**config.mk**
```make
export PLATFORM = ihp-sg13g2
export DESIGN_NAME = cw_msg_packer
export DESIGN_NICKNAME = d
export VERILOG_FILES = /design/src/rtl/cw_msg_packer.sv
export SDC_FILE = /design/constraint.sdc
export NUM_CORES = 1
export LEC_CHECK = 0
export CORE_MARGIN = 24
export CORE_UTILIZATION = 25
export CTS_BUF_LIST = sg13g2_buf_4 sg13g2_buf_8
export DETAILED_ROUTE_END_ITERATION = 10
export DONT_BUFFER_PORTS = 1
export GPL_ROUTABILITY_DRIVEN = 1
export PLACE_DENSITY = 0.45
export SYNTH_ARGS = -nofsm -noshare
export SYNTH_HDL_FRONTEND = slang
export SYNTH_HIERARCHICAL = 1
export SYNTH_SLANG_ARGS = --single-unit
```
**constraint.sdc**
```tcl
create_clock -name clk -period 1.8 [get_ports clk]
set_input_delay 0.09 -clock clk [delete_from_list [all_inputs] [get_ports clk]]
set_output_delay 0.09 -clock clk [all_outputs]
set_load 0.03 [all_outputs]
```
**src/rtl/cw_msg_packer.sv**
```systemverilog
// Serial-to-word packer for the constant-weight decoder message stream, with a small FWFT output FIFO.
// Latency: a completed word reaches word_out one cycle after its push edge; the FIFO head is combinational.
// Backpressure: none upstream; a push into a full FIFO without a same-cycle pop is dropped and sets overflow.

module cw_fifo #(
   parameter int W     = 8,
   parameter int DEPTH = 4
) (
   input  logic         clk,
   input  logic         rst_b,
   input  logic         clr,
   input  logic         wr_vld,
   input  logic [W-1:0] wr_dat,
   input  logic         rd_en,
   output logic [W-1:0] rd_dat,
   output logic         empty,
   output logic         full,
   output logic         overflow
);
   localparam int PW = $clog2(DEPTH);

   logic [W-1:0]  mem_q [DEPTH];
   logic [W-1:0]  mem_d [DEPTH];
   logic [PW-1:0] wr_ptr_q, wr_ptr_d;
   logic [PW-1:0] rd_ptr_q, rd_ptr_d;
   logic [PW:0]   cnt_q, cnt_d;
   logic          ovf_q, ovf_d;
   logic          pop, push_ok;

   assign empty    = (cnt_q == '0);
   assign full     = (cnt_q == (PW+1)'(DEPTH));
   assign overflow = ovf_q;
   assign rd_dat   = empty ? '0 : mem_q[rd_ptr_q];

   always_comb begin
      mem_d    = mem_q;
      wr_ptr_d = wr_ptr_q;
      rd_ptr_d = rd_ptr_q;
      cnt_d    = cnt_q;
      ovf_d    = ovf_q;
      pop      = rd_en && !empty;
      // A pop in the same cycle frees the slot a full-FIFO push needs.
      push_ok  = wr_vld && (!full || pop);
      if (clr) begin
         wr_ptr_d = '0;
         rd_ptr_d = '0;
         cnt_d    = '0;
         ovf_d    = 1'b0;
      end else begin
         if (push_ok) begin
            mem_d[wr_ptr_q] = wr_dat;
            wr_ptr_d        = wr_ptr_q + PW'(1);
         end
         if (pop) begin
            rd_ptr_d = rd_ptr_q + PW'(1);
         end
         if (push_ok && !pop) begin
            cnt_d = cnt_q + (PW+1)'(1);
         end else if (pop && !push_ok) begin
            cnt_d = cnt_q - (PW+1)'(1);
         end
         if (wr_vld && !push_ok) begin
            ovf_d = 1'b1;
         end
      end
   end

   always_ff @(posedge clk or negedge rst_b) begin
      if (!rst_b) begin
         for (int i = 0; i < DEPTH; i++) begin
            mem_q[i] <= '0;
         end
         wr_ptr_q <= '0;
         rd_ptr_q <= '0;
         cnt_q    <= '0;
         ovf_q    <= 1'b0;
      end else begin
         mem_q    <= mem_d;
         wr_ptr_q <= wr_ptr_d;
         rd_ptr_q <= rd_ptr_d;
         cnt_q    <= cnt_d;
         ovf_q    <= ovf_d;
      end
   end
endmodule

module cw_msg_packer #(
   parameter int MSG_W = 8,
   parameter int DEPTH = 4,
   parameter int CNT_W = 16
) (
   input  logic                   clk,
   input  logic                   rst_b,
   input  logic                   clr,
   input  logic                   bin_msg,
   input  logic                   msg_rdy,
   input  logic                   msg_done,
   input  logic                   rd_en,
   output logic [MSG_W-1:0]       word_out,
   output logic                   word_last,
   output logic [$clog2(MSG_W):0] word_nbits,
   output logic                   fifo_empty,
   output logic                   fifo_full,
   output logic                   overflow,
   output logic [CNT_W-1:0]       bit_count,
   output logic                   busy
);
   localparam int IDX_W = $clog2(MSG_W);
   localparam int NB_W  = IDX_W + 1;
   localparam int ENT_W = 1 + NB_W + MSG_W;

   typedef enum logic {IDLE, COLLECT} state_t;

   state_t           state_q, state_d;
   logic [IDX_W-1:0] idx_q, idx_d;
   logic [IDX_W-1:0] pos;
   logic [MSG_W-1:0] sreg_q, sreg_d, sreg_new;
   logic             last_pushed_q, last_pushed_d;
   logic [CNT_W-1:0] bit_count_q, bit_count_d;
   logic [NB_W-1:0]  n_held;
   logic             word_done;
   logic             push_vld;
   logic             fifo_wr_vld;
   logic [ENT_W-1:0] push_dat;
   logic [ENT_W-1:0] head_dat;

   always_comb begin
      pos      = IDX_W'(MSG_W - 1) - idx_q;
      sreg_new = sreg_q;
      if (msg_rdy) begin
         sreg_new[pos] = bin_msg;
      end
      n_held    = {1'b0, idx_q} + NB_W'(msg_rdy);
      word_done = msg_rdy && (idx_q == IDX_W'(MSG_W - 1));
      // A bare msg_done right after a last-tagged push would only repeat the delimiter.
      push_vld  = word_done || (msg_done && ((n_held != '0) || !last_pushed_q));
      // sreg_q is all-zero whenever no bits are held, so padding and the empty marker come for free.
      push_dat  = {msg_done, n_held, sreg_new};

      state_d       = state_q;
      idx_d         = idx_q;
      sreg_d        = sreg_q;
      last_pushed_d = last_pushed_q;
      bit_count_d   = bit_count_q;
      if (clr) begin
         state_d       = IDLE;
         idx_d         = '0;
         sreg_d        = '0;
         last_pushed_d = 1'b0;
         bit_count_d   = '0;
      end else begin
         bit_count_d = bit_count_q + CNT_W'(msg_rdy);
         if (push_vld) begin
            state_d       = IDLE;
            idx_d         = '0;
            sreg_d        = '0;
            last_pushed_d = msg_done;
         end else if (msg_rdy) begin
            state_d       = COLLECT;
            idx_d         = idx_q + IDX_W'(1);
            sreg_d        = sreg_new;
            last_pushed_d = 1'b0;
         end
      end
      fifo_wr_vld = push_vld && !clr;
   end

   always_ff @(posedge clk or negedge rst_b) begin
      if (!rst_b) begin
         state_q       <= IDLE;
         idx_q         <= '0;
         sreg_q        <= '0;
         last_pushed_q <= 1'b0;
         bit_count_q   <= '0;
      end else begin
         state_q       <= state_d;
         idx_q         <= idx_d;
         sreg_q        <= sreg_d;
         last_pushed_q <= last_pushed_d;
         bit_count_q   <= bit_count_d;
      end
   end

   cw_fifo #(
      .W     (ENT_W),
      .DEPTH (DEPTH)
   ) u_fifo (
      .clk      (clk),
      .rst_b    (rst_b),
      .clr      (clr),
      .wr_vld   (fifo_wr_vld),
      .wr_dat   (push_dat),
      .rd_en    (rd_en),
      .rd_dat   (head_dat),
      .empty    (fifo_empty),
      .full     (fifo_full),
      .overflow (overflow)
   );

   assign {word_last, word_nbits, word_out} = head_dat;
   assign bit_count = bit_count_q;
   assign busy      = (state_q == COLLECT);
endmodule

```
* Word level (Yosys, flattened, before mapping)
Cells that the tools add are included.
** Storage, ports and cells
- Bits in registers :: 89
- Bits in latches :: 0
- Bits in writable memories :: 0
- Bits in read-only memories :: 0
- Input port bits :: 7
- Output and inout bits :: 33
- Logic and storage cells :: 91
- Memories kept :: 0
** Cells by class
- $add $sub $neg :: 8
- Multipliers :: 0
- Divide/modulo/power cells :: 0
- Order comparisons :: 5
- Eq/ne operators :: 2
- Shift-type cells :: 0
- Mux-type cells :: 33
- Bitwise gates (word level) :: 3
- Reductions and logical operators :: 27
** Operator list (count)
- bitwise mux 52 bit :: 1
- two-way mux 13 bit :: 4
- two-way mux 8 bit :: 4
- binary-select mux 13 bit (select 2 bit) :: 1
- demux 13 bit (select 2 bit) :: 1
- two-way mux 3 bit :: 6
- adder 16 x 1 -> 16 bit :: 1
- two-way mux 16 bit :: 1
- logical AND 1 bit :: 10
- two-way mux 1 bit :: 9
- bitwise mux 8 bit :: 1
- two-way mux 2 bit :: 4
- adder 3 x 1 -> 3 bit, second input constant :: 2
- == test 3 bit, second input constant :: 2
- >= comparator 3 bit, second input constant :: 2
- logical NOT 1 bit :: 6
- NOT 2 -> 3 bit :: 2
- nonzero test 2 bit :: 3
- nonzero test 3 bit :: 2
- adder 2 x 1 -> 2 bit, second input constant :: 2
- adder 3 x 1 -> 4 bit :: 1
- less-than comparator 3 x 4 -> 1 bit, second input constant :: 1
- nonzero test 4 bit :: 1
- demux 1 bit (select 3 bit) :: 1
- 8 further kinds :: 10

* Depth between registers and ports, before layout
Gate-level depths: netlist (run 1).
- Word-level depth :: 12
- Depth in mapped cells :: 12
- Gate-level depth less buffers :: 8

* By module
The synthesis (run 1) kept the hierarchy.
** By module, submodules not included
- cw_fifo :: times used 1, cells each 201, area each 5261.8 µm²
- cw_msg_packer :: times used 1, cells each 167, area each 2837.7 µm²

* Worst setup path after synthesis (run 1)
Ideal clock, no wire load.
- Path kind :: reg-to-reg
- Start point :: reg idx_q[1]
- End point :: reg u_fifo/mem_q[49] in the netlist's numbering
- Data arrival time :: 1.378 ns
- Data required time :: 1.678 ns
- Slack :: 0.300 ns
- Stages on the path, launching flop included :: 10
- Buffers on the path :: 2
- Period minus slack after synthesis :: 1.500 ns
- Cells stage by stage :: dfrbpq_1 > or2_1 > o21ai_1 > a22oi_1 > nor2b_1 > buf_4 > nand2b_2 > nor4_2 > buf_8 > mux2_1
** Between the ends
- Cells in the longest elaborated chain, start to end :: 8
- Elaborated cells on any way between the ends :: 11
** Ends and longest elaborated chain
- from (decl) :: line 115 : logic [IDX_W-1:0] idx_q, idx_d;
- from (signal assigned) :: line 177 : idx_q <= idx_d;
- adder 3 x 1 -> 4 bit :: line 133 : n_held = {1'b0, idx_q} + NB_W'(msg_rdy);
- nonzero test 4 bit :: line 136 : push_vld = word_done || (msg_done && ((n_held != '0) || !last_pushed_q));
- logical OR 1 bit :: line 136
- logical AND 1 bit :: line 136
- logical OR 1 bit * :: line 136
- logical AND 1 bit * :: line 165 : fifo_wr_vld = push_vld && !clr;
- via fifo_wr_vld :: line 123 : logic fifo_wr_vld;
- logical AND 1 bit * :: line 43 : push_ok = wr_vld && (!full || pop);
- AND reduction 2 bit (no line) *
- to (signal assigned) :: line 78 : mem_q <= mem_d;
- to (decl) :: line 22 : logic [W-1:0] mem_q [DEPTH];
Mark *: on every way through the listed nets, which the timed path passes. The rest lies on a longest branch.
A chain may end at the register's enable or synchronous reset.

* Final worst setup path (run 1)
- Start point :: reg idx_q[1]
- End point :: reg u_fifo/mem_q[51] in the netlist's numbering
Same word-level chain as after synthesis.

==> summary.md, run 1 <==
| Metric | Value |
|---|---|
| Outcome | `finished, violations left` |
| Failing checks | `negative hold slack, max-fanout violations` |
| Unique masters post-synth | `38` |
| Area grow syn2layout | `4.55%` |
| Final Cell Area | `0.00847 sq mm` |
| R2r startpoint | `idx_q[1]$_DFFE_PN0P_` |
| Worst path depth | `8` |
| TritonCTS clock tree | `built` |
| Port bufs | `0` |
| Die height | `228 microns` |
| Clk Tree Root Cell | `buf_8` |
| Avg Synthesized Cell Area | `~22 sq um` |
| TAP cells | `0` |
| Drt first pass iters | `4` |
| CP Launch Type | `flip-flop` |
| Synth Flop Type | `dfrbpq_1` |
| Total number of vias | `between 2000 and 3000` |
| Critical path destination | `u_fifo/mem_q[51]$_DFFE_PN0P_` |
| Drt via density | `6.80` |
| DP Area | `0.00789 sq mm` |
| Mapped Cells | `approximately 370` |
| Post-detail-place hpwl | `9650 microns` |
| Power density cells | `499 mW/mm^2` |
| Final net count | `399` |
| Fraction of layout cells with a size suffix above 1 | `11.3%` |
| Sink Count | `89` |
| RSZ-0062 raised after global routing | `false` |
| Max FO, Critical Path | `8` |
| Row cnt | `46` |
| Tcrit/Tclk final | `90.9%` |
| Required time worst endpoint | `1.91 ns` |
| Largest net degree at the start of global routing | `90` |
| CP delay by family, top | `simple AND/OR/NAND/NOR gates` |
| DP Cell Count | `362` |
| Min-delay worst type | `in -> async` |
| Crit path from | `idx_q[1]$_DFFE_PN0P_` |
| Metal4 Wirelength | `155 microns` |
| Metal3 routed WL | `6790 microns` |
| Worst Skew | `approximately 0.0038 ns` |
| Final setup fails | `0` |
| R2R depth | `8` |
| Crit path buf inv count | `1` |
| Io pins | `40` |
| Worst R2R Setup Slack | `0.16 ns` |
| WL/cell | `around 37 microns` |
| Clock Path Buffers | `2` |
| Worst-Margin Slew | `0.348 ns` |
| Initial core utilization | `25.9%` |
| Clock Pin Slew Worst Setup and Hold Paths | `around 0.030 ns` |
| Crit path kind | `reg -> reg` |
| Remaining DRCs | `0` |
| Total of max-cap violations | `0` |
| H-Tree Depth | `4` |
| Synth Cell Area | `around 0.0081 sq mm` |
| Post-layout min period | `around 1.6 ns` |
| Initial drt markers | `81` |
| WL Metal2 | `~7500 microns` |
| WHS | `-0.0140 ns` |
| Worst VDD drop | `0.00893 V` |
| Worst path slowest cell | `buf_1` |
| Global-route wire length before repair | `21800 microns` |
| Initial antenna violation count | `0` |
| Resized cells post-CTS | `0` |
| Final antenna diode count | `0` |
| RePlAce Congestion | `0.479` |
| Number of global-route vias before repair | `2985` |
| Total negative slack | `0 ns` |
| Max-fanout violation count | `1` |
| Critical R2R Capture | `u_fifo/mem_q[51]$_DFFE_PN0P_` |
| Die width | `roughly 230 microns` |
| Relative slew slack | `86.1%` |
| Final Hold Vio Count | `8` |
| Synth Warn # | `4` |
| Max-slew violations | `0` |
| Total grt overflow | `0` |
| Max incr delay on CP | `0.30 ns` |
| Fillers | `2078` |
| WP data arrival | `between 1.5 and 2 ns` |
| Gr usage total | `slightly below 4%` |
| DRT Wirelength | `between 10000 and 15000 microns` |
| Fin cells | `397` |
| Crit. End Element | `flip-flop` |
| Die area | `0.0520 sq mm` |
| Yosys reg bits | `89` |
| FMAX | `0.611 GHz` |
| Syn nets | `375` |
| Inserted Clock Buffers | `17` |
| Pleak | `1460 nW` |
| Routed Antenna Nets | `0` |
| Core area | `0.0312 sq mm` |
| Post-synthesis sequential area ratio | `53.8%` |
| Clock latency on the worst-skew pair | `about 0.23 ns` |
| CP cell instances | `or2_1 -> o21ai_1 -> a22oi_1 -> nor2b_1 -> nand2b_2 -> nor4_2 -> buf_1 -> mux2_2` |
-- report_power, final --
part,internal (mW),switching [mW]
sequential,2.76,0.0346
combinational,0.119,0.0862
clock,0.699,0.523
total,3.58,0.644
-- stage by stage --
step                hold WS (ns)  util, %  setup slack, ns  power (mW)
floorplan                  0.185        -            0.300        2.99
global placement           0.179     25.3            0.163        3.01
detailed placement         0.181     25.3            0.166        3.01
CTS                     0.000308     27.0            0.151        4.26
global route             0.00123     27.1           0.0531        4.35
finish                   -0.0140     27.1            0.164        4.22
-- worst register-to-register path: stages, from the launching register on --
cell	delay [ns]
dfrbpq_1	0.25
or2_1	0.14
o21ai_1	0.07
a22oi_1	0.11
nor2b_1	0.16
nand2b_2	0.08
nor4_2	0.16
buf_1	0.30
mux2_2	0.24
-- synthesized netlist by cell type (all sizes together), types with 3 or more instances --
library cell | n | area, sq um
dfrbpq | 89 | 4360
a21oi | 11 | 105
nor2b | 25 | 230
xnor2 | 15 | 218
inv | 22 | 120
nand2b | 7 | 68.9
nand3 | 8 | 72.6
or2 | 3 | 29.0
nor2 | 31 | 229
mux4 | 13 | 495
nor4 | 5 | 76.2
buf | 26 | 361
and4 | 3 | 47.2
nand3b | 3 | 38.1
xor2 | 4 | 58.1
mux2 | 61 | 1110
nor3 | 19 | 259
nand4 | 3 | 32.7
nand2 | 11 | 79.8
-- metal layers --
metal | vias to the layer above | share of wire (%) | global-route usage [%]
Metal5 | - | 0 | 0
Metal4 | 0 | 1.1 | 0
Metal3 | 22 | 47 | 6.52
Metal2 | 1281 | 52 | 9.10
Metal1 | 1398 | - | -
-- worst min path at each step --
stage                     slack (ns)     start  cells after the start                      endpoint
after floorplan                 0.18  msg_done                      2     last_pushed_q$_DFFE_PN0P_
after global placement          0.18       clr                      1   u_fifo/cnt_q[1]$_DFFE_PN0P_
after detailed placement        0.18       clr                      1   u_fifo/overflow$_DFFE_PN0P_
after CTS                     0.0003       clr                      2       bit_count[11]$_DFF_PN0_
after global routing           0.001       clr                      2       bit_count[11]$_DFF_PN0_
final                          -0.01     rst_b                      0  u_fifo/mem_q[41]$_DFFE_PN0P_
-- what timing repair did --
action | 4_1_cts | 5_1_grt
setup buffers | 0 | 0
endpoints found under the hold margin | 37 | 1
hold buffers | 5 | 1
-- area by class of cell --
class,instances,area (sq um),area share (%)
clock buffer,17,401,4.74
clock inverter,7,38.1,0.450
inverter,22,120,1.41
multi-input combinational,231,3260,38.5
sequential,89,4360,51.5
timing repair buffer,31,290,3.43
-- state kept, by name, indices dropped and copies added, names as in the netlist --
register	count
u_fifo/cnt_q	3
u_fifo/overflow	1
bit_count	16
idx_q	3
u_fifo/mem_q	52
u_fifo/wr_ptr_q	2
last_pushed_q	1
sreg_q	8
u_fifo/rd_ptr_q	2
busy	1
-- cells in the final DEF, fill, tap and decap left out, types with 3 or more instances in the layout --
cell type / n
nor2b_1: 24
mux2_2: 4
mux2_1: 57
nand2b_1: 6
nand2_1: 11
nor3_2: 12
dlygate4sd3_1: 6
xnor2_1: 15
a21oi_1: 10
nand3b_1: 3
nor3_1: 7
xor2_1: 4
dfrbpq_1: 89
buf_1: 22
inv_1: 29
nand4_1: 3
buf_8: 17
mux4_1: 13
nor2_1: 30
nand3_1: 8
nor4_1: 3
-- kinds of logic (layout without fill, tap and decap cells) --
family	after synthesis	in the layout	share of synthesized area (%)
compound gates	16	16	2.06
mux	74	74	19.9
buf+inv	48	77	5.94
simple gates	122	122	14.9
xor+xnor	19	19	3.41
flops	89	89	53.8
No activity file was read; power rests on OpenSTA's default activity.
==> run 2: changes to the inputs <==
--- a/config.mk
+++ b/config.mk
@@ -11,7 +11,7 @@
 export DETAILED_ROUTE_END_ITERATION = 10
 export DONT_BUFFER_PORTS = 1
 export GPL_ROUTABILITY_DRIVEN = 1
-export PLACE_DENSITY = 0.45
+export GPL_TIMING_DRIVEN = 0
 export SYNTH_ARGS = -nofsm -noshare
 export SYNTH_HDL_FRONTEND = slang
 export SYNTH_HIERARCHICAL = 1
==> run 2 against run 1 <==
  * The flow still finishes with violations (negative hold slack, max-fanout violations)
  * Critical path depth grew 6
  * Wire length grew 5.0%
  * Via count grew 3.6%
  * Sequential share of layout area shrank 2.6 points
  * Clock-buffer cell count is the same
  * Clock power is essentially flat
  * First-iteration DRC count grew 52%
  * Flip-flop and latch count is the same
  * Power grew 0.37%
  * Die area is the same
  * Setup slack lost 0.059 ns
  * Global-route usage grew 0.17 points
  * Critical path type unchanged
==> summary.md, run 2 (synthesis results as in run 1) <==
| Metric | Value |
|---|---|
| Outcome | `finished, violations left` |
| Failing checks | `negative hold slack, max-fanout violations` |
| Io pins | `40 (unchanged)` |
| RePlAce Congestion | `0.480 (+0.27%)` |
| Pre-CTS setup slack | `-0.659 ns (-0.825 ns)` |
| Final antenna diode count | `0 (unchanged)` |
| TAP cells | `0 (unchanged)` |
| WL Metal2 | `8890 microns (+18%)` |
| Area grow syn2layout | `10.1%` |
| Number of global-route vias before repair | `3051 (+2.2%)` |
| Sink Count | `89 (unchanged)` |
| Total number of vias | `2799 (+3.6%)` |
| Final setup fails | `0 (unchanged)` |
| Clock Pin Slew Worst Setup and Hold Paths | `0.03 ns (about the same)` |
| R2r startpoint | `idx_q[0]$_DFFE_PN0P_` |
| Max-fanout violation count | `1 (unchanged)` |
| Final Util | `28.6% (+1.5 points)` |
| Clock latency on the worst-skew pair | `0.23 ns (about the same)` |
| DRT Wirelength | `15200 microns (+5.0%)` |
| Post-detail-place hpwl | `11100 microns (+15%)` |
| Gr usage total | `4.01% (+0.17 points)` |
| Relative slew slack | `85.4% (-0.74 points)` |
| Drt first pass iters | `4 (unchanged)` |
| WHS | `-0.0193 ns (-0.00530 ns)` |
| Min-delay worst type | `in -> async` |
| Remaining DRCs | `0 (unchanged)` |
| Initial core utilization | `25.9% (unchanged)` |
| Commonest cells after routing, fill and taps aside | `89 x dfrbpq_1, 57 x mux2_1, 30 x nor2_1` |
| Initial drt markers | `123 (+52%)` |
| Largest net degree at the start of global routing | `90 (unchanged)` |
| Total grt overflow | `0 (unchanged)` |
| Initial antenna violation count | `0 (unchanged)` |
| Metal3 routed WL | `6150 microns (-9.4%)` |
| WP data arrival | `1.80 ns (+0.05 ns)` |
| FMAX | `0.590 GHz (-3.5%)` |
| Max-slew violations | `0 (unchanged)` |
| Worst-Margin Slew | `0.366 ns (+0.0186 ns)` |
| Port bufs | `0 (unchanged)` |
| Final net count | `424 (+6.3%)` |
| Pleak | `1440 nW (-1.1%)` |
| Crit path kind | `reg -> reg` |
| Tcrit/Tclk final | `94.2% (+3.3 points)` |
| Reg with most FFs | `u_fifo/mem_q` |
| Max FO, Critical Path | `8 (unchanged)` |
| RSZ-0062 raised after global routing | `false` |
| Metal4 Wirelength | `177 microns (+14%)` |
| Core area | `0.0312 sq mm (unchanged)` |
| Final Hold Vio Count | `21 (+13)` |
| Clock Path Buffers | `2 (unchanged)` |
| Post-layout min period | `1.69 ns (+0.0591 ns)` |
| Crit path from | `idx_q[0]$_DFFE_PN0P_` |
| Worst Skew | `0.00544 ns (+0.00160 ns)` |
| Critical R2R Capture | `u_fifo/mem_q[22]$_DFFE_PN0P_` |
| Required time worst endpoint | `1.90 ns (about the same)` |
| Routed Antenna Nets | `0 (unchanged)` |
| TritonCTS clock tree | `built` |
| Critical path destination | `u_fifo/mem_q[22]$_DFFE_PN0P_` |
| Power density cells | `475 mW/mm^2 (-4.7%)` |
| WL/cell | `36.1 microns (-1.2%)` |
| CP Launch Type | `flip-flop` |
| Drt via density | `6.63 (-2.5%)` |
| Row cnt | `46 (unchanged)` |
| Die width | `228 microns (unchanged)` |
| Clk Tree Root Cell | `buf_8` |
| Fraction of layout cells with a size suffix above 1 | `16.8% (+5.5 points)` |
| Commonest non-fill, non-tap cell in the layout | `dfrbpq_1` |
| Max reg flops | `52 (unchanged)` |
| Final setup margin | `0.105 ns (-0.0591 ns)` |
| R2R depth | `14 (+6)` |
| Die area | `0.0520 sq mm (unchanged)` |
| Inserted Clock Buffers | `17 (unchanged)` |
| H-Tree Depth | `4 (unchanged)` |
| Worst VDD drop | `0.00626 V (-30%)` |
| Crit. End Element | `flip-flop` |
| DP Area | `0.00824 sq mm (+4.3%)` |
| Die height | `228 microns (unchanged)` |
| Total of max-cap violations | `0 (unchanged)` |
| Global-route wire length before repair | `23000 microns (+5.5%)` |
| Worst R2R Setup Slack | `0.11 ns (-0.06 ns)` |
| Final Cell Area | `0.00892 sq mm (+5.4%)` |
run 2: cell count changes in the layout (fill, tap and decap cells not counted), sizes merged:
cell         previous run  this run
buf                    42        70
dlygate4sd3             6         3
run 2: what timing repair did:
item	in CTS	in global routing
endpoints found under the setup margin	61	47
endpoints found under the hold margin	5	1
gates resized for setup	22	5
setup buffers	7	2
cloned	0	0
hold buffers	2	1
pin swaps	2	1
run 2: worst min-delay path by stage:
stage / start / endpoint / slack (ns) / cells after the start
floorplan: msg_done / last_pushed_q$_DFFE_PN0P_ / 0.18 / 2
global placement: msg_done / last_pushed_q$_DFFE_PN0P_ / 0.21 / 2
detailed placement: clr / u_fifo/cnt_q[0]$_DFFE_PN0P_ / 0.22 / 2
CTS: msg_done / u_fifo/mem_q[51]$_DFFE_PN0P_ / 0.004 / 1
global route: rst_b / bit_count[0]$_DFF_PN0_ / 0.03 / 0
finish: rst_b / bit_count[0]$_DFF_PN0_ / -0.02 / 0
run 2: worst max-delay path, stage by stage, from the launching register on:
cell and delay (ns):
dfrbpq_1 0.19, buf_8 0.07, buf_8 0.07, or2_1 0.08, o21ai_1 0.07, a22oi_1 0.12, nor2b_2 0.19, buf_8 0.11
nand2b_2 0.06, a21oi_2 0.10, nand3b_1 0.10, buf_2 0.10, buf_4 0.09, buf_8 0.10, mux2_1 0.14
run 2: final cells by class:
type                            count  area, sq um
Timing Repair Buffer               31          394
Fill cell                        2047        22300
Clock inverter                      7         38.1
Multi-Input combinational cell    231         3260
Sequential cell                    89         4360
Buffer                             25          347
Clock buffer                       17          401
Inverter                           22          120
run 2: metrics by stage:
stage	std cells	power, mW	TNS, ns
floorplan	368	2.99	0
global placement	368	3.03	-0.262
detailed placement	387	3.05	-20.67
CTS	420	4.27	0
global route	422	4.37	0
finish	422	4.24	0
run 2: report_power, final:
part | switching, mW | internal, mW
Sequential | 0.0344 | 2.76
Clock | 0.501 | 0.699
Combinational | 0.103 | 0.140
Total | 0.638 | 3.60
run 2: layer usage:
| metal | global-route usage (%) | share of wire, % | vias to the layer above |
|---|---|---|---|
| Metal2 | 10.6 | 58 | 1317 |
| Metal1 | - | - | 1445 |
| Metal3 | 5.97 | 40 | 37 |
| Metal4 | 0 | 1.2 | 0 |
| Metal5 | 0 | 0 | - |
